This run uses the IHP SG13G2 PDK with a modified .lib file. The gates' delay, capacitance and power values were changed, so the results differ from those of the original IHP SG13G2. The other PDK files (.lef, .gds, wire RC) are unchanged.

<file path="src/rtl/decode_stage_pkg.sv">
// Shared decode-stage definitions: default field widths, ALU op encodings and
// the decoded-entry layout that travels through the output FIFO.
package decode_stage_pkg;

   localparam int GR_SIZE          = 64;
   localparam int DEF_OPCODE_W     = 8;
   localparam int DEF_ALUOP_W      = 4;
   localparam int DEF_REG_W        = 6;
   localparam int DEF_PRED_W       = 6;
   localparam int DEF_NUM_OPCODES  = 64;

   typedef enum logic [DEF_ALUOP_W-1:0] {
      ALU_ADD = 4'h0,
      ALU_SUB,
      ALU_AND,
      ALU_OR,
      ALU_XOR,
      ALU_SHL,
      ALU_SHR,
      ALU_SRA,
      ALU_MUL,
      ALU_CMP
   } aluop_e;

   // Packed order matches the FIFO word built in decode_stage (MSB first).
   typedef struct packed {
      logic [DEF_OPCODE_W-1:0] opcode;
      logic [DEF_ALUOP_W-1:0]  aluop;
      logic [DEF_REG_W-1:0]    src1;
      logic [DEF_REG_W-1:0]    src2;
      logic [DEF_REG_W-1:0]    dest;
      logic [DEF_PRED_W-1:0]   pred;
      logic                    illegal;
   } dec_entry_t;

   function automatic int entry_width(input int opc_w, input int alu_w,
                                      input int reg_w, input int pred_w);
      return opc_w + alu_w + 3 * reg_w + pred_w + 1;
   endfunction

endpackage

</file>
<file path="src/rtl/decode_fifo.sv">
// Synchronous FIFO of decoded entries with a registered head word, so the
// consumer side never sees a combinational path from the push side.
module decode_fifo #(
   parameter int DATA_W = 37,
   parameter int DEPTH  = 2
) (
   input  logic              clk,
   input  logic              rst,
   input  logic              flush,
   input  logic              push,
   input  logic              pop,
   input  logic [DATA_W-1:0] din,
   output logic [DATA_W-1:0] dout,
   output logic              full,
   output logic              empty
);

   localparam int PTR_W = $clog2(DEPTH);
   localparam logic [PTR_W:0] OCC_ONE  = (PTR_W+1)'(1);
   localparam logic [PTR_W:0] OCC_FULL = (PTR_W+1)'(DEPTH);

   if (DEPTH < 2 || (1 << PTR_W) != DEPTH) begin : g_bad_depth
      $error("decode_fifo: DEPTH must be a power of 2 and >= 2");
   end

   logic [DATA_W-1:0] mem [DEPTH];
   logic [PTR_W-1:0]  wr_ptr, rd_ptr, rd_nxt;
   logic [PTR_W:0]    occ;
   logic              do_push, do_pop;

   assign full    = (occ == OCC_FULL);
   assign empty   = (occ == '0);
   assign do_push = push & ~full;
   assign do_pop  = pop & ~empty;
   assign rd_nxt  = rd_ptr + 1'b1;

   always_ff @(posedge clk) begin
      if (do_push) mem[wr_ptr] <= din;
   end

   always_ff @(posedge clk) begin
      if (rst || flush) begin
         wr_ptr <= '0;
         rd_ptr <= '0;
         occ    <= '0;
      end else begin
         if (do_push) wr_ptr <= wr_ptr + 1'b1;
         if (do_pop)  rd_ptr <= rd_nxt;
         case ({do_push, do_pop})
            2'b10:   occ <= occ + 1'b1;
            2'b01:   occ <= occ - 1'b1;
            default: occ <= occ;
         endcase
      end
   end

   // Head register tracks whatever sits at rd_ptr after this edge; it holds
   // its old value once the FIFO drains or is flushed.
   always_ff @(posedge clk) begin
      if (rst) begin
         dout <= '0;
      end else if (!flush) begin
         if (do_pop) begin
            if (occ == OCC_ONE) begin
               if (do_push) dout <= din;
            end else begin
               dout <= mem[rd_nxt];
            end
         end else if (do_push && empty) begin
            dout <= din;
         end
      end
   end

endmodule

</file>
<file path="src/rtl/decode_stage.sv">
// Registered instruction decode: slices fields, evaluates the predicate,
// flags illegal opcodes and buffers decoded entries in a small FIFO.
module decode_stage
   import decode_stage_pkg::*;
#(
   parameter int INSTR_W     = GR_SIZE,
   parameter int OPCODE_W    = DEF_OPCODE_W,
   parameter int ALUOP_W     = DEF_ALUOP_W,
   parameter int REG_W       = DEF_REG_W,
   parameter int PRED_W      = DEF_PRED_W,
   parameter int NUM_OPCODES = DEF_NUM_OPCODES,
   parameter int DEPTH       = 2,
   parameter int CNT_W       = 16
) (
   input  logic                 clk,
   input  logic                 rst,
   input  logic                 flush,
   input  logic                 in_valid,
   output logic                 in_ready,
   input  logic [INSTR_W-1:0]   in_instr,
   input  logic [2**PRED_W-1:0] pred_mask,
   output logic                 out_valid,
   input  logic                 out_ready,
   output logic [OPCODE_W-1:0]  out_opcode,
   output logic [ALUOP_W-1:0]   out_aluop,
   output logic [REG_W-1:0]     out_src1,
   output logic [REG_W-1:0]     out_src2,
   output logic [REG_W-1:0]     out_dest,
   output logic [PRED_W-1:0]    out_pred,
   output logic                 out_illegal,
   output logic [CNT_W-1:0]     decoded_cnt,
   output logic [CNT_W-1:0]     squashed_cnt
);

   localparam int ENT_W   = entry_width(OPCODE_W, ALUOP_W, REG_W, PRED_W);
   localparam int ALU_TOP = INSTR_W - OPCODE_W - 1;
   localparam int S1_TOP  = ALU_TOP - ALUOP_W;
   localparam int S2_TOP  = S1_TOP - REG_W;
   localparam int DST_TOP = S2_TOP - REG_W;
   localparam logic [OPCODE_W:0] NUM_OPC_L = (OPCODE_W+1)'(NUM_OPCODES);

   if (OPCODE_W + ALUOP_W + 3 * REG_W + PRED_W > INSTR_W) begin : g_bad_fields
      $error("decode_stage: instruction fields exceed INSTR_W");
   end

   function automatic logic [CNT_W-1:0] sat_inc(input logic [CNT_W-1:0] v);
      return (&v) ? v : v + 1'b1;
   endfunction

   logic [OPCODE_W-1:0] opc_p0;
   logic [ALUOP_W-1:0]  alu_p0;
   logic [REG_W-1:0]    src1_p0, src2_p0, dest_p0;
   logic [PRED_W-1:0]   pred_p0;
   logic                ill_p0, pred_true_p0;
   logic                accept_p0, push_p0, squash_p0;
   logic [ENT_W-1:0]    ent_p0, head_p1;
   logic                full_p1, empty_p1, vld_p1;
   logic                unused_instr;

   // Stage p0: combinational slice of the incoming word.
   assign opc_p0  = in_instr[INSTR_W-1 -: OPCODE_W];
   assign alu_p0  = in_instr[ALU_TOP -: ALUOP_W];
   assign src1_p0 = in_instr[S1_TOP -: REG_W];
   assign src2_p0 = in_instr[S2_TOP -: REG_W];
   assign dest_p0 = in_instr[DST_TOP -: REG_W];
   assign pred_p0 = in_instr[PRED_W-1:0];
   assign unused_instr = ^in_instr;

   assign ill_p0       = ({1'b0, opc_p0} >= NUM_OPC_L);
   assign pred_true_p0 = (pred_p0 == '0) | pred_mask[pred_p0];
   assign ent_p0       = {opc_p0, alu_p0, src1_p0, src2_p0, dest_p0, pred_p0, ill_p0};

   // in_ready deliberately ignores out_ready to keep the handshake paths separate.
   assign in_ready  = ~full_p1 & ~rst;
   assign accept_p0 = in_valid & in_ready & ~flush;
   assign push_p0   = accept_p0 & pred_true_p0;
   assign squash_p0 = accept_p0 & ~pred_true_p0;

   always_ff @(posedge clk) begin
      if (rst) begin
         decoded_cnt  <= '0;
         squashed_cnt <= '0;
      end else begin
         if (push_p0)   decoded_cnt  <= sat_inc(decoded_cnt);
         if (squash_p0) squashed_cnt <= sat_inc(squashed_cnt);
      end
   end

   // Stage p1: FIFO head register.
   decode_fifo #(
      .DATA_W (ENT_W),
      .DEPTH  (DEPTH)
   ) u_fifo (
      .clk   (clk),
      .rst   (rst),
      .flush (flush),
      .push  (push_p0),
      .pop   (vld_p1 & out_ready),
      .din   (ent_p0),
      .dout  (head_p1),
      .full  (full_p1),
      .empty (empty_p1)
   );

   assign vld_p1    = ~empty_p1;
   assign out_valid = vld_p1;
   assign {out_opcode, out_aluop, out_src1, out_src2, out_dest, out_pred, out_illegal} = head_p1;

endmodule

</file>
<file path="config.mk">
export PLATFORM = ihp-sg13g2
export DESIGN_NAME = decode_stage
export DESIGN_NICKNAME = d
export VERILOG_FILES = /design/src/rtl/decode_stage_pkg.sv /design/src/rtl/decode_fifo.sv /design/src/rtl/decode_stage.sv
export SDC_FILE = /design/constraint.sdc
export NUM_CORES = 1
export LEC_CHECK = 0
export BUFFER_PORTS_ARGS = -buffer_cell sg13g2_buf_2
export CAP_MARGIN = 25
export CORE_MARGIN = 17
export CORE_UTILIZATION = 59
export DETAILED_ROUTE_END_ITERATION = 10
export GPL_TIMING_DRIVEN = 0
export HOLD_SLACK_MARGIN = 0.08
export LIB_FILES = /design/modified/sg13g2_stdcell_typ_1p20V_25C.lib
export PLACE_DENSITY = 0.88
export SYNTH_ARGS = -nofsm -noshare
export SYNTH_HDL_FRONTEND = slang
export SYNTH_SLANG_ARGS = --single-unit
</file>
<file path="constraint.sdc">
create_clock -name clk -period 6.8 [get_ports clk]
set_clock_uncertainty 0.1 [all_clocks]
set_input_delay 1.36 -clock clk [delete_from_list [all_inputs] [get_ports clk]]
set_output_delay 1.36 -clock clk [all_outputs]
set_load 0.05 [all_outputs]
</file>
<file path="ihp-sg13g2_excerpts/config.mk">
# Excerpt of ihp-sg13g2/config.mk
# A value set with ?= is a default, which the design's own settings replace.
export DONT_USE_CELLS += \
sg13g2_lgcp_1 \
sg13g2_sighold \
sg13g2_slgcp_1 \
sg13g2_dfrbp_2
export MIN_ROUTING_LAYER    ?= Metal2
export MAX_ROUTING_LAYER    ?= Metal5
</file>
<file path="ihp-sg13g2_excerpts/tech.lef">
# Excerpt of ihp-sg13g2/lef/sg13g2_tech.lef
LAYER Metal2
  TYPE ROUTING ;
  DIRECTION VERTICAL ;
  PITCH 0.48 ;
  WIDTH 0.20 ;
END Metal2
LAYER Metal3
  TYPE ROUTING ;
  DIRECTION HORIZONTAL ;
  PITCH 0.42 ;
  WIDTH 0.20 ;
END Metal3
LAYER Metal4
  TYPE ROUTING ;
  DIRECTION VERTICAL ;
  PITCH 0.48 ;
  WIDTH 0.20 ;
END Metal4
LAYER Metal5
  TYPE ROUTING ;
  DIRECTION HORIZONTAL ;
  PITCH 0.42 ;
  WIDTH 0.20 ;
END Metal5
# Excerpt of ihp-sg13g2/lef/sg13g2_stdcell.lef
SITE CoreSite
  CLASS CORE ;
  SIZE 0.48 BY 3.78 ;
END CoreSite
</file>
<file path="ihp-sg13g2_excerpts/setRC.tcl">
# Excerpt of ihp-sg13g2/setRC.tcl
# kohm/um and pF/um, for estimates until the routed wires are extracted.
set_layer_rc -layer Metal2 -resistance 2.53519E-03 -capacitance 1.69121E-04
set_layer_rc -layer Metal3 -resistance 1.54329E-03 -capacitance 1.82832E-04
set_layer_rc -layer Metal4 -resistance 6.31424E-04 -capacitance 1.66454E-04
set_layer_rc -layer Metal5 -resistance 6.84051E-04 -capacitance 8.57431E-05
set_wire_rc -signal -resistance 2.07259E-03 -capacitance 1.73072E-04
set_wire_rc -clock -resistance 2.48603E-03 -capacitance 1.44812E-04
</file>
<file path="ihp-sg13g2_excerpts/modified/cells.lib">
/* modified .lib: these are not the original PDK's values */
/* Excerpt of the modified library that the flow read. Cells: for some kinds of gate, the type with
   the most total area after synthesis of the first run. Some cells of the worst setup path after
   synthesis of the first run are included. Delay tables are given for some arcs of that path, cut
   to the rows and columns near its slews and loads. The other tables are samples, cut to their
   first index points. Everything else is left out. */
/* /design/modified/sg13g2_stdcell_typ_1p20V_25C.lib (modified) */
library (sg13g2_stdcell_typ_1p20V_25C) {
  delay_model : table_lookup;
  capacitive_load_unit (1,pf);
  leakage_power_unit : "1pW";
  time_unit : "1ns";
  voltage_unit : "1V";
  nom_voltage : 1.2;
  power_lut_template (POWER_7x7ds1) {
    variable_1 : input_transition_time;
    variable_2 : total_output_net_capacitance;
  }
  lu_table_template (TIMING_DELAY_7x7ds1) {
    variable_1 : input_net_transition;
    variable_2 : total_output_net_capacitance;
  }
  power_lut_template (passive_POWER_7x1ds1) {
    variable_1 : input_transition_time;
  }
  cell (sg13g2_a21oi_1) {
    area : 9.072;
    cell_leakage_power : 255.284;
    pin (Y) {
      direction : "output";
      function : "!((A1*A2)+B1)";
      timing () {
        related_pin : "A1";
        timing_sense : negative_unate;
        timing_type : combinational;
        cell_rise (TIMING_DELAY_7x7ds1) {
          index_1 ("0.0186, 0.0966, 0.174");
          index_2 ("0.001, 0.0234, 0.039");
          values ( \
            "0.0534776, 0.203721, 0.306359", \
            "0.0828185, 0.240725, 0.343846", \
            "0.0988797, 0.271835, 0.376268" \
          );
        }
      }
      internal_power () {
        related_pin : "B1";
        rise_power (POWER_7x7ds1) {
          index_1 ("0.0186, 0.0966");
          index_2 ("0.001, 0.0234");
          values ( \
            "0.00134492, 0.00161325", \
            "0.00130927, 0.00146401" \
          );
        }
      }
    }
    pin (A1) {
      direction : "input";
      capacitance : 0.00455102;
    }
    pin (A2) {
      direction : "input";
      capacitance : 0.00460473;
    }
    pin (B1) {
      direction : "input";
      capacitance : 0.00434622;
    }
  }
  cell (sg13g2_and4_1) {
    area : 14.5152;
    cell_leakage_power : 174.695;
    pin (X) {
      direction : "output";
      function : "(A*B*C*D)";
      timing () {
        related_pin : "A";
        timing_sense : positive_unate;
        timing_type : combinational;
        cell_rise (TIMING_DELAY_7x7ds1) {
          index_1 ("0.0186, 0.0966, 0.174");
          index_2 ("0.001, 0.0234");
          values ( \
            "0.161572, 0.279243", \
            "0.204281, 0.322926", \
            "0.239163, 0.359111" \
          );
        }
      }
    }
    pin (A) {
      direction : "input";
      capacitance : 0.00357835;
    }
    pin (B) {
      direction : "input";
      capacitance : 0.00376864;
    }
    pin (C) {
      direction : "input";
      capacitance : 0.0037617;
    }
    pin (D) {
      direction : "input";
      capacitance : 0.00377372;
    }
  }
  cell (sg13g2_buf_1) {
    area : 7.2576;
    cell_leakage_power : 230.563;
    pin (X) {
      direction : "output";
      function : "A";
    }
    pin (A) {
      direction : "input";
      capacitance : 0.00296504;
    }
  }
  cell (sg13g2_buf_16) {
    area : 45.36;
    pin (X) {
      direction : "output";
      function : "A";
      timing () {
        related_pin : "A";
        timing_sense : positive_unate;
        timing_type : combinational;
        cell_fall (TIMING_DELAY_7x7ds1) {
          index_1 ("0.0186, 0.0966, 0.174");
          index_2 ("0.001, 0.3744, 0.624");
          values ( \
            "0.10794, 0.221548, 0.282684", \
            "0.171268, 0.287088, 0.348074", \
            "0.213316, 0.332627, 0.393818" \
          );
        }
      }
    }
    pin (A) {
      direction : "input";
      capacitance : 0.0223354;
    }
  }
  cell (sg13g2_buf_4) {
    area : 14.5152;
    pin (X) {
      direction : "output";
      function : "A";
      timing () {
        related_pin : "A";
        timing_sense : positive_unate;
        timing_type : combinational;
        cell_rise (TIMING_DELAY_7x7ds1) {
          index_1 ("0.0186, 0.0966, 0.174, 0.3294");
          index_2 ("0.001, 0.0936, 0.156");
          values ( \
            "0.121175, 0.250467, 0.325745", \
            "0.192481, 0.323795, 0.398681", \
            "0.242938, 0.378481, 0.453078", \
            "0.318087, 0.462806, 0.535516" \
          );
        }
      }
    }
    pin (A) {
      direction : "input";
      capacitance : 0.00484982;
    }
  }
  cell (sg13g2_dfrbpq_1) {
    area : 48.9888;
    cell_leakage_power : 1026.14;
    pin (Q) {
      direction : "output";
      function : "IQ";
      timing () {
        related_pin : "CLK";
        timing_sense : non_unate;
        timing_type : rising_edge;
        cell_rise (TIMING_DELAY_7x7ds1) {
          index_1 ("0.0186, 0.0966, 0.174");
          index_2 ("0.001, 0.0234, 0.039");
          values ( \
            "0.153186, 0.217125, 0.259575", \
            "0.190005, 0.254508, 0.297071", \
            "0.215161, 0.279545, 0.322098" \
          );
        }
      }
    }
    pin (CLK) {
      direction : "input";
      capacitance : 0.00310204;
      internal_power () {
        rise_power (passive_POWER_7x1ds1) {
          index_1 ("0.0186, 0.0966");
          values ( \
            "0.00994212, 0.00959445" \
          );
        }
      }
    }
    pin (D) {
      direction : "input";
      capacitance : 0.00158997;
    }
    pin (RESET_B) {
      direction : "input";
      capacitance : 0.00569706;
    }
    ff (IQ,IQN) {
      clear : "RESET_B'";
      clocked_on : "CLK";
      next_state : "D";
    }
  }
  cell (sg13g2_inv_1) {
    area : 5.4432;
    cell_leakage_power : 128.527;
    pin (Y) {
      direction : "output";
      function : "!(A)";
      timing () {
        related_pin : "A";
        timing_sense : negative_unate;
        timing_type : combinational;
        cell_rise (TIMING_DELAY_7x7ds1) {
          index_1 ("0.0186, 0.0966, 0.174");
          index_2 ("0.001, 0.0234, 0.039");
          values ( \
            "0.0326979, 0.134986, 0.203738", \
            "0.0633351, 0.202533, 0.274024", \
            "0.0786403, 0.256038, 0.335867" \
          );
        }
      }
    }
    pin (A) {
      direction : "input";
      capacitance : 0.00295347;
    }
  }
  cell (sg13g2_mux2_1) {
    area : 18.144;
    cell_leakage_power : 396.606;
    pin (X) {
      direction : "output";
      function : "(!S*A0)+(S*A1)";
      internal_power () {
        related_pin : "S";
        rise_power (POWER_7x7ds1) {
          index_1 ("0.0186, 0.0966");
          index_2 ("0.001, 0.0234");
          values ( \
            "0.00508299, 0.00529613", \
            "0.00503184, 0.00523417" \
          );
        }
      }
    }
    pin (A0) {
      direction : "input";
      capacitance : 0.00428205;
    }
    pin (A1) {
      direction : "input";
      capacitance : 0.0044423;
    }
    pin (S) {
      direction : "input";
      capacitance : 0.00777748;
    }
  }
  cell (sg13g2_mux4_1) {
    area : 38.1024;
    pin (X) {
      direction : "output";
      function : "(A0*(!S0*!S1))+(A1*(S0*!S1))+(A2*(!S0*S1))+(A3*(S0*S1))";
      timing () {
        related_pin : "A1";
        timing_sense : positive_unate;
        timing_type : combinational;
        cell_rise (TIMING_DELAY_7x7ds1) {
          index_1 ("0.0186, 0.0966");
          index_2 ("0.001, 0.0234, 0.039");
          values ( \
            "0.210323, 0.335644, 0.406498", \
            "0.266341, 0.392099, 0.463068" \
          );
        }
      }
    }
    pin (A0) {
      direction : "input";
      capacitance : 0.0042849;
    }
    pin (A1) {
      direction : "input";
      capacitance : 0.00425;
    }
    pin (A2) {
      direction : "input";
      capacitance : 0.00428282;
    }
    pin (A3) {
      direction : "input";
      capacitance : 0.00437793;
    }
    pin (S0) {
      direction : "input";
      capacitance : 0.0127031;
    }
    pin (S1) {
      direction : "input";
      capacitance : 0.0077278;
    }
  }
  cell (sg13g2_nand3_1) {
    area : 9.072;
    cell_leakage_power : 213.603;
    pin (Y) {
      direction : "output";
      function : "!(A*B*C)";
    }
    pin (A) {
      direction : "input";
      capacitance : 0.00423326;
    }
    pin (B) {
      direction : "input";
      capacitance : 0.00442395;
    }
    pin (C) {
      direction : "input";
      capacitance : 0.00437938;
    }
  }
  cell (sg13g2_nand3b_1) {
    area : 12.7008;
    pin (Y) {
      direction : "output";
      function : "!(!A_N*B*C)";
      timing () {
        related_pin : "B";
        timing_sense : negative_unate;
        timing_type : combinational;
        cell_fall (TIMING_DELAY_7x7ds1) {
          index_1 ("0.0186, 0.0966");
          index_2 ("0.001, 0.0234, 0.039");
          values ( \
            "0.0747879, 0.255919, 0.380041", \
            "0.107767, 0.300499, 0.425237" \
          );
        }
      }
    }
    pin (A_N) {
      direction : "input";
      capacitance : 0.00326716;
    }
    pin (B) {
      direction : "input";
      capacitance : 0.00437044;
    }
    pin (C) {
      direction : "input";
      capacitance : 0.00439506;
    }
  }
  cell (sg13g2_nor2b_1) {
    area : 9.072;
    cell_leakage_power : 178.453;
    pin (Y) {
      direction : "output";
      function : "!(A+!B_N)";
      timing () {
        related_pin : "A";
        timing_sense : negative_unate;
        timing_type : combinational;
        cell_rise (TIMING_DELAY_7x7ds1) {
          index_1 ("0.0186, 0.0966, 0.174");
          index_2 ("0.001, 0.0234, 0.039");
          values ( \
            "0.046625, 0.221876, 0.340898", \
            "0.0768954, 0.268435, 0.387609", \
            "0.0932135, 0.312579, 0.433632" \
          );
        }
      }
    }
    pin (A) {
      direction : "input";
      capacitance : 0.00382976;
    }
    pin (B_N) {
      direction : "input";
      capacitance : 0.00296837;
    }
  }
  cell (sg13g2_o21ai_1) {
    area : 9.072;
    cell_leakage_power : 214.022;
    pin (Y) {
      direction : "output";
      function : "!((A1+A2)*B1)";
      timing () {
        related_pin : "A1";
        timing_sense : negative_unate;
        timing_type : combinational;
        cell_fall (TIMING_DELAY_7x7ds1) {
          index_1 ("0.0186, 0.0966, 0.174");
          index_2 ("0.001, 0.0234");
          values ( \
            "0.0514404, 0.156936", \
            "0.0812655, 0.195976", \
            "0.0997735, 0.228991" \
          );
        }
      }
    }
    pin (A1) {
      direction : "input";
      capacitance : 0.00367499;
    }
    pin (A2) {
      direction : "input";
      capacitance : 0.00364125;
    }
    pin (B1) {
      direction : "input";
      capacitance : 0.0034985;
    }
  }
  cell (sg13g2_or2_1) {
    area : 9.072;
    pin (X) {
      direction : "output";
      function : "(A+B)";
      timing () {
        related_pin : "B";
        timing_sense : positive_unate;
        timing_type : combinational;
        cell_fall (TIMING_DELAY_7x7ds1) {
          index_1 ("0.0186, 0.0966, 0.174");
          index_2 ("0.001, 0.0234");
          values ( \
            "0.0989187, 0.173414", \
            "0.135674, 0.211164", \
            "0.161742, 0.238975" \
          );
        }
      }
    }
    pin (A) {
      direction : "input";
      capacitance : 0.00318469;
    }
    pin (B) {
      direction : "input";
      capacitance : 0.00296328;
    }
  }
  cell (sg13g2_or3_1) {
    area : 12.7008;
    cell_leakage_power : 181.665;
    pin (X) {
      direction : "output";
      function : "(A+B+C)";
    }
    pin (A) {
      direction : "input";
      capacitance : 0.00334656;
    }
    pin (B) {
      direction : "input";
      capacitance : 0.00326064;
    }
    pin (C) {
      direction : "input";
      capacitance : 0.00309997;
    }
  }
  cell (sg13g2_tiehi) {
    area : 7.2576;
    cell_leakage_power : 91.1638;
    pin (L_HI) {
      direction : "output";
      function : "1";
    }
  }
  cell (sg13g2_xnor2_1) {
    area : 14.5152;
    cell_leakage_power : 405.115;
    pin (Y) {
      direction : "output";
      function : "!(A^B)";
      timing () {
        related_pin : "A";
        timing_sense : non_unate;
        timing_type : combinational;
        cell_rise (TIMING_DELAY_7x7ds1) {
          index_1 ("0.0186, 0.0966");
          index_2 ("0.001, 0.0234");
          values ( \
            "0.0576599, 0.1976", \
            "0.0868541, 0.231698" \
          );
        }
      }
    }
    pin (A) {
      direction : "input";
      capacitance : 0.00601532;
    }
    pin (B) {
      direction : "input";
      capacitance : 0.00544449;
    }
  }
}
</file>
(results with the modified .lib)
# Use of the excerpt's cells after synthesis of the first run
[synth_cells_by_type]
columns = ["cell", "count", "total_area_um2"]
rows = [
  ["dfrbpq_1", 147, 7201.4],
  ["mux2_1", 114, 2068.4],
  ["a21oi_1", 97, 880.0],
  ["o21ai_1", 92, 834.6],
  ["nor2b_1", 53, 480.8],
  ["nand3_1", 50, 453.6],
  ["buf_1", 42, 304.8],
  ["mux4_1", 6, 228.6],
  ["buf_16", 5, 226.8],
  ["or3_1", 15, 190.5],
  ["and4_1", 7, 101.6],
  ["buf_4", 6, 87.1],
  ["inv_1", 15, 81.6],
  ["nand3b_1", 6, 76.2],
  ["xnor2_1", 3, 43.5],
  ["or2_1", 3, 27.2],
  ["tiehi", 1, 7.3],
  ["types not in the excerpt (14)", 135, 1273.5],
  ["all cells", 797, 14567.6],
]

# Slew, load and delay along the worst setup path after synthesis of the first run
# No wires, ideal clock.
[synth_path_start]
path_kind = "input to register"
port_arrival_ns = 1.3600
[synth_arcs]
columns = ["cell", "pins", "edges", "input_transition_ns", "fanout", "load_pF", "cell_delay_ns"]
rows = [
  ["buf_16", "A to X", "fall to fall", 0.0000, 9, 0.0869, 0.1189],
  ["buf_16", "A to X", "fall to fall", 0.0539, 10, 0.0754, 0.1594],
  ["mux2_1", "S to X", "fall to rise", 0.0530, 1, 0.0043, 0.2220],
  ["mux4_1", "A1 to X", "rise to rise", 0.0568, 1, 0.0038, 0.2533],
  ["o21ai_1", "A1 to Y", "rise to fall", 0.0620, 1, 0.0036, 0.0807],
  ["o21ai_1", "A1 to Y", "fall to rise", 0.0505, 1, 0.0051, 0.1190],
  ["buf_4", "A to X", "rise to rise", 0.1038, 7, 0.0316, 0.2408],
  ["nand3b_1", "B to Y", "rise to fall", 0.0873, 2, 0.0084, 0.1668],
  ["buf_4", "A to X", "fall to fall", 0.1338, 10, 0.0346, 0.2320],
  ["or2_1", "B to X", "fall to fall", 0.0759, 1, 0.0110, 0.1596],
  ["buf_8", "A to X", "fall to fall", 0.0597, 10, 0.1198, 0.2135],
  ["buf_16", "A to X", "fall to fall", 0.1033, 10, 0.0771, 0.1985],
  ["mux2_1", "S to X", "fall to rise", 0.0562, 1, 0.0016, 0.2108],
]
[synth_capture]
arrival_time_ns = 3.7353
required_ns = 6.5792
path_slack_ns = 2.8438

(results with the modified .lib)
==> impl_metrics.py, run 1 <==
metrics = {
    "outcome": {
        "outcome": "finished with violations",
        "violations": "max-fanout violations",
    },
    "clock_tree": {
        "cts_inserted_buffers": 49,
        "cts_max_path_buffers": 3,
        "postCtsSetupRepairBufs": 0,
        "clk_latency_ns": 0.80,
        "clock_sinks": 147,
        "holdBufCountCts": 0,
        "cts-resized-gates": 1,
        "cts_tree": "done",
        "root_buffer": "buf_8",
        "cts_max_level": 5,
        "clkTransAtPathRegs_ns": 0.05,
    },
    "synthesis": {
        "synthFlopType": "dfrbpq_1",
        "ys_types": 31,
        "synthTopCellsByArea": "dfrbpq_1 49%, mux2_1 14%, a21oi_1 6.0%",
        "synth-seq-cells": 147,
        "synth_top_area_frac": 0.494,
        "avgSynthCellArea_um2": 18.3,
        "yosysMostFrequentCell": "dfrbpq_1",
        "synth_seq_area_share": 0.494,
        "yosysWarnings": 1,
        "synthTopCellsByCount": "147 x dfrbpq_1, 114 x mux2_1, 97 x a21oi_1, 92 x o21ai_1, 53 x nor2b_1",
        "yosysTopAreaCell": "dfrbpq_1",
        "syn_area_mm2": 0.0146,
        "synth_cells": 797,
    },
    "sta": {
        "min_period_over_period": 0.928,
        "tightest_slew_ns": 0.718,
        "hold_viol": 0,
        "rsz0062_at_grt": "false",
        "slew_violations": 0,
        "drv_fanout": 1,
        "min_period_ns": 6.31,
        "setup-violations-final": 0,
        "clock.fmax_mhz": 159,
        "fin_hold_ws_ns": 0.236,
        "slew_headroom": 0.714,
    },
    "place": {
        "post-place-cells": 1176,
        "dp_hpwl_mm": 26.0,
        "gp_congestion": 0.620,
        "io_buffers": 170,
    },
    "worst_setup_path": {
        "crit_path_end_kind": "flip-flop",
        "start_kind": "primary input",
        "critPathMaxStageDelay_ns": 0.57,
        "reg2reg_depth": 13,
        "crit_chain": "buf_16 -> buf_2 -> buf_16 -> buf_1 -> mux4_1 -> and2_1 -> nor4_1 -> o21ai_1 -> buf_4 -> nand3b_1 -> buf_4 -> buf_1 -> or2_1 -> buf_8 -> buf_2 -> buf_16 -> buf_1 -> mux2_1",
        "arrival_ns": 6.87,
        "path_class": "primary input to flip-flop",
        "cp.required_ns": 7.36,
        "slowest_stage": "mux4_1",
        "worst-path-buf-inv": 11,
        "crit_path_max_fanout": 8,
        "cp_top_family": "buffers and inverters",
        "path_depth": 18,
    },
    "floorplan": {
        "fp.coreArea_mm2": 0.0243,
        "die_y_um": 191,
        "dieWidth_um": 191,
        "dieArea_mm2": 0.0365,
        "start_util": 0.601,
        "io_pins": 204,
        "row_count": 41,
        "tap_cells": 0,
    },
    "detailed_routing": {
        "drt_iter0_drc": 512,
        "wl_per_cell_um": 27.3,
        "wl_mm": 33.8,
        "vias": 7233,
        "dr.pass1.iters": 4,
        "route.detailed.drc": 0,
        "avgViaCountPerCell": 5.84,
        "postRouteAntennaNets": 0,
    },
    "layout": {
        "area.growth.synth_to_final_pct": 32.2,
        "fin_cells": 1238,
        "nFillCells": 949,
        "drive_gt1_frac": 0.213,
        "diodes": 0,
        "fin_nets": 1360,
    },
    "min_path": {
        "hold_path.class": "flip-flop to flip-flop",
        "min_path_cells": 2,
    },
    "power": {
        "peakVddDrop_mv": 2.54,
        "p_per_area_mw_per_mm2": 124,
        "p_leak_nw": 836,
    },
    "global_route": {
        "grt_pass1_vias": 7419,
        "use_metal2": 0.315,
        "grt.busiest_layer": "Metal2",
        "grt_max_degree": 17,
        "grt_usage": 0.123,
        "metal3_usage": 0.186,
        "grt_overflow": 0,
        "grt_pass1_wl_mm": 51.1,
        "grt_use_metal4": 0.00611,
        "antenna_found_initial": 0,
    },
    "job": {
        "maxCapViolCount": 0,
    },
}
-- kinds of logic (layout without fill, tap and decap cells) --
group | count (synthesis) | after routing | share of synthesized area
AOI/OAI and AO/OA | 202 | 202 | 0.129
xor gates and xnor gates | 3 | 3 | 0.00299
buffers and inverters | 84 | 379 | 0.0660
DFF | 147 | 147 | 0.494
muxes | 120 | 120 | 0.158
other | 1 | 147 | 0.000498
and+or+nand+nor | 240 | 240 | 0.150
-- cell usage in the layout (no fill, tap or decap), types with 48 or more instances in the layout --
master      n
buf_1     102
nand3_1    50
dfrbpq_1  147
nor2b_1    53
o21ai_1    92
buf_2     194
a21oi_1    97
nand2_1    48
mux2_1    114
tiehi     147
-- stage by stage --
stage	cell area (um2)	setup slack, ns	util	power [W]	TNS (ns)
final	19300	0.492	0.794	0.00238	0
after global routing	19300	0.247	0.794	0.00245	0
after CTS	19300	0.165	0.794	0.00238	0
after detailed placement	17600	-1.01	0.727	0.00140	-34.69
after global placement	17200	2.33	0.708	0.00138	0
after floorplan	15600	2.84	-	0.00133	0
-- power breakdown --
part           switching [W]  internal [W]
clock               0.000363      0.000630
sequential         0.0000420       0.00116
combinational       0.000119     0.0000732
-- registers in the layout (all words and copies together), names as in the netlist --
name,flops
u_fifo.mem,74
decoded_cnt,16
u_fifo.wr_ptr,1
u_fifo.dout,37
squashed_cnt,16
u_fifo.occ,2
u_fifo.rd_ptr,1
-- path summary, 6_finish.rpt --
path,slack [ns],to,start
max reg2reg,2.56,u_fifo.mem[1][24],u_fifo.occ[1]
min reg2reg,0.24,u_fifo.dout[22],u_fifo.dout[22]
min,0.24,u_fifo.dout[22],u_fifo.dout[22]
max,0.49,u_fifo.mem[1][24],in_instr[0]
-- cell type report --
| cell class | instances | area [um2] | share of cell area |
|---|---|---|---|
| buffer | 69 | 880 | 0.0457 |
| clock buffer | 62 | 1620 | 0.0842 |
| inverter | 15 | 81.6 | 0.00424 |
| multi-input combinational | 565 | 6400 | 0.332 |
| sequential | 147 | 7200 | 0.374 |
| tie | 147 | 1070 | 0.0554 |
| timing repair buffer | 233 | 2000 | 0.104 |
-- layer usage --
layer   wire (um)  vias up
Metal5          0        -
Metal4       1560        0
Metal3      14500      242
Metal2      17700     3314
Metal1          -     3677
-- worst reg2reg max path, stage by stage, from the launching register on --
cell and delay [ns]:
dfrbpq_1 0.18, buf_1 0.28, inv_1 0.22, nor2_1 0.23
nand3b_1 0.20, nand3b_1 0.17, buf_4 0.23, buf_1 0.34
or2_1 0.20, buf_8 0.17, buf_2 0.47, buf_16 0.32
buf_1 0.54, mux2_1 0.44
No activity file was read; power rests on OpenSTA's default activity.
==> run 2: changes to the inputs <==
--- a/config.mk
+++ b/config.mk
@@ -8,12 +8,12 @@
 export BUFFER_PORTS_ARGS = -buffer_cell sg13g2_buf_2
 export CAP_MARGIN = 25
 export CORE_MARGIN = 17
-export CORE_UTILIZATION = 59
+export CORE_UTILIZATION = 55
 export DETAILED_ROUTE_END_ITERATION = 10
 export GPL_TIMING_DRIVEN = 0
 export HOLD_SLACK_MARGIN = 0.08
 export LIB_FILES = /design/modified/sg13g2_stdcell_typ_1p20V_25C.lib
-export PLACE_DENSITY = 0.88
+export PLACE_DENSITY = 0.82
 export SYNTH_ARGS = -nofsm -noshare
 export SYNTH_HDL_FRONTEND = slang
 export SYNTH_SLANG_ARGS = --single-unit
==> constraint.sdc (replaced) <==
create_clock -name clk -period 6 [get_ports clk]
set_clock_uncertainty 0.1 [all_clocks]
set_input_delay 1.2 -clock clk [delete_from_list [all_inputs] [get_ports clk]]
set_output_delay 1.2 -clock clk [all_outputs]
set_load 0.05 [all_outputs]
(results with the modified .lib)
==> impl_metrics.py, run 2 (synthesized netlist as in run 1, its figures left out) <==
metrics = {
    "clock_tree": {
        "cts_tree": "done",
        "clk_latency_ns": 0.79,
        "clkTransAtPathRegs_ns": 0.05,
        "root_buffer": "buf_8",
        "cts_inserted_buffers": 49,
        "cts_max_path_buffers": 3,
        "cts_max_level": 5,
        "clock_sinks": 147,
        "holdBufCountCts": 0,
    },
    "layout": {
        "largest_reg_flops": 74,
        "top_register": "u_fifo.mem",
        "area.growth.synth_to_final_pct": 32.2,
        "diodes": 0,
        "fin_util": 0.748,
        "top_regs": "u_fifo.mem x74, u_fifo.dout x37",
        "drive_gt1_frac": 0.213,
        "final_common_cell": "buf_2",
        "fin_nets": 1360,
        "multi_input_area_mm2": 0.00640,
        "layout_common_cells": "194 x buf_2, 147 x dfrbpq_1, 147 x tiehi, 114 x mux2_1, 102 x buf_1",
        "nFillCells": 1122,
        "seqCellArea_mm2": 0.00720,
    },
    "worst_setup_path": {
        "path_class": "primary input to flip-flop",
        "crit_path_end_kind": "flip-flop",
        "arrival_ns": 6.33,
        "rr_endpoint": "u_fifo.mem[1][33]",
        "start_kind": "primary input",
        "crit_path_max_fanout": 8,
        "crit-reg2reg-launch": "u_fifo.occ[1]",
        "reg2reg_slack_ns": 2.10,
        "cp.required_ns": 6.57,
        "reg2reg_depth": 13,
    },
    "sta": {
        "hold_viol": 0,
        "slew_violations": 0,
        "clock.fmax_mhz": 174,
        "rsz0062_at_grt": "false",
        "slew_headroom": 0.752,
        "fin_tns_setup_ns": 0,
        "drv_fanout": 1,
        "min_period_over_period": 0.959,
        "setup_ws_ns": 0.245,
        "tightest_slew_ns": 0.622,
        "setup-violations-final": 0,
        "min_period_ns": 5.76,
    },
    "detailed_routing": {
        "wl_mm": 33.4,
        "drt_iter0_drc": 506,
        "avgViaCountPerCell": 5.79,
        "wl_per_cell_um": 26.9,
        "vias": 7172,
        "postRouteAntennaNets": 0,
        "dr.pass1.iters": 4,
        "route.detailed.drc": 0,
    },
    "global_route": {
        "grt_usage": 0.115,
        "grt_max_degree": 17,
        "antenna_found_initial": 0,
        "grt_pass1_vias": 7433,
        "grt_overflow": 0,
        "grt_pass1_wl_mm": 51.2,
    },
    "power": {
        "peakVddDrop_mv": 1.89,
        "p_leak_nw": 968,
        "p_per_area_mw_per_mm2": 140,
    },
    "outcome": {
        "violations": "max-fanout violations",
        "outcome": "finished with violations",
    },
    "floorplan": {
        "dieWidth_um": 197,
        "row_count": 42,
        "io_pins": 204,
        "fp.coreArea_mm2": 0.0258,
        "die_y_um": 197,
        "dieArea_mm2": 0.0387,
        "start_util": 0.566,
        "tap_cells": 0,
    },
    "min_path": {
        "min_from": "u_fifo.dout[23]",
        "holdPathEnd": "u_fifo.dout[23]",
        "min_path_cells": 2,
        "hold_path.class": "flip-flop to flip-flop",
    },
    "job": {
        "maxCapViolCount": 0,
    },
    "place": {
        "dp_hpwl_mm": 25.8,
        "gp_congestion": 0.614,
        "io_buffers": 170,
        "post-place-ws_ns": -1.06,
    },
}
run 2: where the power goes:
part	switching [W]	internal [W]	total [W]
Sequential	0.0000470	0.00131	0.00136
Combinational	0.000135	0.0000828	0.000218
Clock	0.000409	0.000713	0.00112
Total	0.000591	0.00211	0.00270
run 2: per-stage QoR:
step	hold WS, ns	instances	total power, W	instance area [um2]
after floorplan	0.262	943	0.00150	15600
after global routing	0.259	1238	0.00278	19300
after global placement	0.220	1113	0.00157	17200
after detailed placement	0.223	1176	0.00159	17600
after CTS	0.237	1238	0.00270	19300
final	0.235	1238	0.00270	19300
run 2: worst max path at each step:
stage / from / end / slack (ns) / cells past startpoint
after global routing: in_instr[0] / u_fifo.mem[1][33] / 0.006 / 19
final: in_instr[0] / u_fifo.mem[1][33] / 0.24 / 17
after CTS: in_instr[0] / u_fifo.mem[1][33] / 0.03 / 17
after global placement: in_instr[0] / u_fifo.mem[1][30] / 1.67 / 13
after floorplan: in_instr[0] / u_fifo.mem[1][10] / 2.20 / 13
after detailed placement: in_instr[0] / u_fifo.mem[1][33] / -1.06 / 17
run 2: worst max-delay path, stage by stage:
cell	delay [ns]
buf_16	0.09
buf_1	0.47
buf_8	0.33
buf_1	0.48
mux4_1	0.57
a221oi_1	0.22
o21ai_1	0.22
buf_4	0.27
nand3b_1	0.13
buf_4	0.23
buf_1	0.32
or2_1	0.20
buf_8	0.19
buf_2	0.39
buf_16	0.28
buf_2	0.35
mux2_1	0.38
run 2: per-layer routing:
metal	wire length, um	up-vias	track usage
Metal1	-	3689	-
Metal2	17200	3262	0.293
Metal3	14800	219	0.177
Metal4	1280	2	0.00160
Metal5	31	-	0
run 2: layout make-up:
cell class,instances,area share
timing repair buffer,233,0.104
sequential,147,0.374
clock buffer,62,0.0842
inverter,15,0.00424
tie,147,0.0554
multi-input combinational,565,0.332
buffer,69,0.0457
run 2: repair_timing:
item,in CTS,in global routing
setup buffers,0,0
resized for setup,1,2
setup endpoints to repair,8,32
==> run 3: changes to the inputs <==
--- a/config.mk
+++ b/config.mk
@@ -7,13 +7,15 @@
 export LEC_CHECK = 0
 export BUFFER_PORTS_ARGS = -buffer_cell sg13g2_buf_2
 export CAP_MARGIN = 25
+export CELL_PAD_IN_SITES_DETAIL_PLACEMENT = 0
+export CELL_PAD_IN_SITES_GLOBAL_PLACEMENT = 1
 export CORE_MARGIN = 17
-export CORE_UTILIZATION = 55
+export CORE_UTILIZATION = 44
 export DETAILED_ROUTE_END_ITERATION = 10
 export GPL_TIMING_DRIVEN = 0
 export HOLD_SLACK_MARGIN = 0.08
 export LIB_FILES = /design/modified/sg13g2_stdcell_typ_1p20V_25C.lib
-export PLACE_DENSITY = 0.82
+export PLACE_DENSITY_LB_ADDON = 0.1
 export SYNTH_ARGS = -nofsm -noshare
 export SYNTH_HDL_FRONTEND = slang
 export SYNTH_SLANG_ARGS = --single-unit
(results with the modified .lib)
==> impl_metrics.py, run 3 (synthesized netlist as in run 1, its figures left out) <==
metrics = {
    "outcome": {
        "outcome": "finished with violations",
        "violations": "max-fanout violations",
    },
    "sta": {
        "drv_fanout": 1,
        "min_period_over_period": 0.958,
        "min_period_ns": 5.75,
        "fin_tns_setup_ns": 0,
        "slew_violations": 0,
        "slew_headroom": 0.717,
        "setup-violations-final": 0,
        "rsz0062_at_grt": "false",
        "hold_viol": 0,
        "clock.fmax_mhz": 174,
        "tightest_slew_ns": 0.709,
    },
    "layout": {
        "nFillCells": 1714,
        "area.growth.synth_to_final_pct": 32.2,
        "top_regs": "u_fifo.mem x74, u_fifo.dout x37",
        "drive_gt1_frac": 0.214,
        "fin_cells": 1238,
        "fin_util": 0.597,
        "final_common_cell": "buf_2",
        "layout_common_cells": "195 x buf_2, 147 x dfrbpq_1, 147 x tiehi, 114 x mux2_1, 101 x buf_1",
        "fin_nets": 1360,
        "top_register": "u_fifo.mem",
        "diodes": 0,
        "largest_reg_flops": 74,
    },
    "global_route": {
        "grt_overflow": 0,
        "grt_pass1_vias": 7494,
        "grt_max_degree": 17,
        "grt_usage": 0.0962,
        "grt_pass1_wl_mm": 51.0,
        "antenna_found_initial": 0,
    },
    "worst_setup_path": {
        "crit_path_end_kind": "flip-flop",
        "reg2reg_depth": 13,
        "start_kind": "primary input",
        "crit_path_max_fanout": 8,
        "arrival_ns": 6.34,
        "cp.required_ns": 6.59,
        "path_class": "primary input to flip-flop",
    },
    "place": {
        "post-place-cells": 1176,
        "dp_hpwl_mm": 26.6,
        "io_buffers": 170,
        "gp_congestion": 0.635,
    },
    "detailed_routing": {
        "vias": 6866,
        "avgViaCountPerCell": 5.55,
        "dr.pass1.iters": 4,
        "postRouteAntennaNets": 0,
        "drt_iter0_drc": 292,
        "wl_per_cell_um": 27.1,
        "route.detailed.drc": 0,
        "wl_mm": 33.5,
    },
    "floorplan": {
        "dieWidth_um": 216,
        "tap_cells": 0,
        "fp.coreArea_mm2": 0.0322,
        "die_y_um": 216,
        "dieArea_mm2": 0.0466,
        "row_count": 47,
        "io_pins": 204,
        "start_util": 0.452,
    },
    "clock_tree": {
        "cts_max_level": 5,
        "clk_latency_ns": 0.81,
        "cts_inserted_buffers": 49,
        "cts_tree": "done",
        "root_buffer": "buf_8",
        "clkTransAtPathRegs_ns": 0.05,
        "cts_max_path_buffers": 3,
        "clock_sinks": 147,
    },
    "min_path": {
        "hold_path.class": "flip-flop to flip-flop",
        "min_path_cells": 2,
    },
    "power": {
        "p_leak_nw": 1580,
        "p_per_area_mw_per_mm2": 140,
        "peakVddDrop_mv": 2.78,
    },
    "job": {
        "maxCapViolCount": 0,
    },
}
-- run 3: metrics by stage --
step | hold slack [ns] | total power (W) | instance area, um2 | worst slack, ns
detailed placement | 0.226 | 0.00159 | 17600 | -1.58
floorplan | 0.262 | 0.00150 | 15600 | 2.20
finish | 0.237 | 0.00269 | 19300 | 0.254
global placement | 0.221 | 0.00157 | 17200 | 1.65
CTS | 0.239 | 0.00271 | 19300 | 0.138
global route | 0.257 | 0.00279 | 19300 | 0.00746
-- run 3: layer usage --
metal	vias to the layer above	global-route usage	wire [um]
Metal4	0	0	253
Metal5	-	0	0
Metal1	3674	-	-
Metal2	3129	0.222	17100
Metal3	63	0.168	16200
-- run 3: final cells by class --
| class | instances | area, um2 | share of cell area |
|---|---|---|---|
| sequential | 147 | 7200 | 0.374 |
| multi-input combinational | 565 | 6400 | 0.332 |
| timing repair buffer | 233 | 2010 | 0.104 |
| clock buffer | 62 | 1620 | 0.0842 |
| tie | 147 | 1070 | 0.0554 |
| buffer | 69 | 880 | 0.0457 |
| inverter | 15 | 81.6 | 0.00424 |
-- run 3: timing repair --
action | CTS | global route
setup endpoints to repair | 18 | 8
setup buffers | 0 | 0
hold buffers | 0 | 0
gates resized for setup | 3 | 1
-- run 3: path summary, 6_finish.rpt --
check / from / end / slack, ns
hold / removal: u_fifo.dout[14] / u_fifo.dout[14] / 0.24
setup reg to reg: u_fifo.occ[1] / u_fifo.mem[1][28] / 2.12
setup / recovery: in_instr[0] / u_fifo.mem[1][28] / 0.25
hold reg to reg: u_fifo.dout[14] / u_fifo.dout[14] / 0.24
-- run 3: worst max-delay path: stages --
cell	delay, ns
buf_16	0.09
buf_2	0.36
buf_16	0.28
buf_1	0.51
mux4_1	0.58
and2_1	0.15
nor4_1	0.24
o21ai_1	0.21
buf_4	0.26
nand3b_1	0.11
buf_4	0.22
buf_1	0.34
or2_1	0.20
buf_8	0.18
buf_2	0.39
buf_16	0.28
buf_2	0.36
mux2_1	0.36
-- run 3: report_power, final --
group / switching [W] / internal (W)
combinational: 0.000133 / 0.0000829
clock: 0.000408 / 0.000714
sequential: 0.0000444 / 0.00131
total: 0.000586 / 0.00211
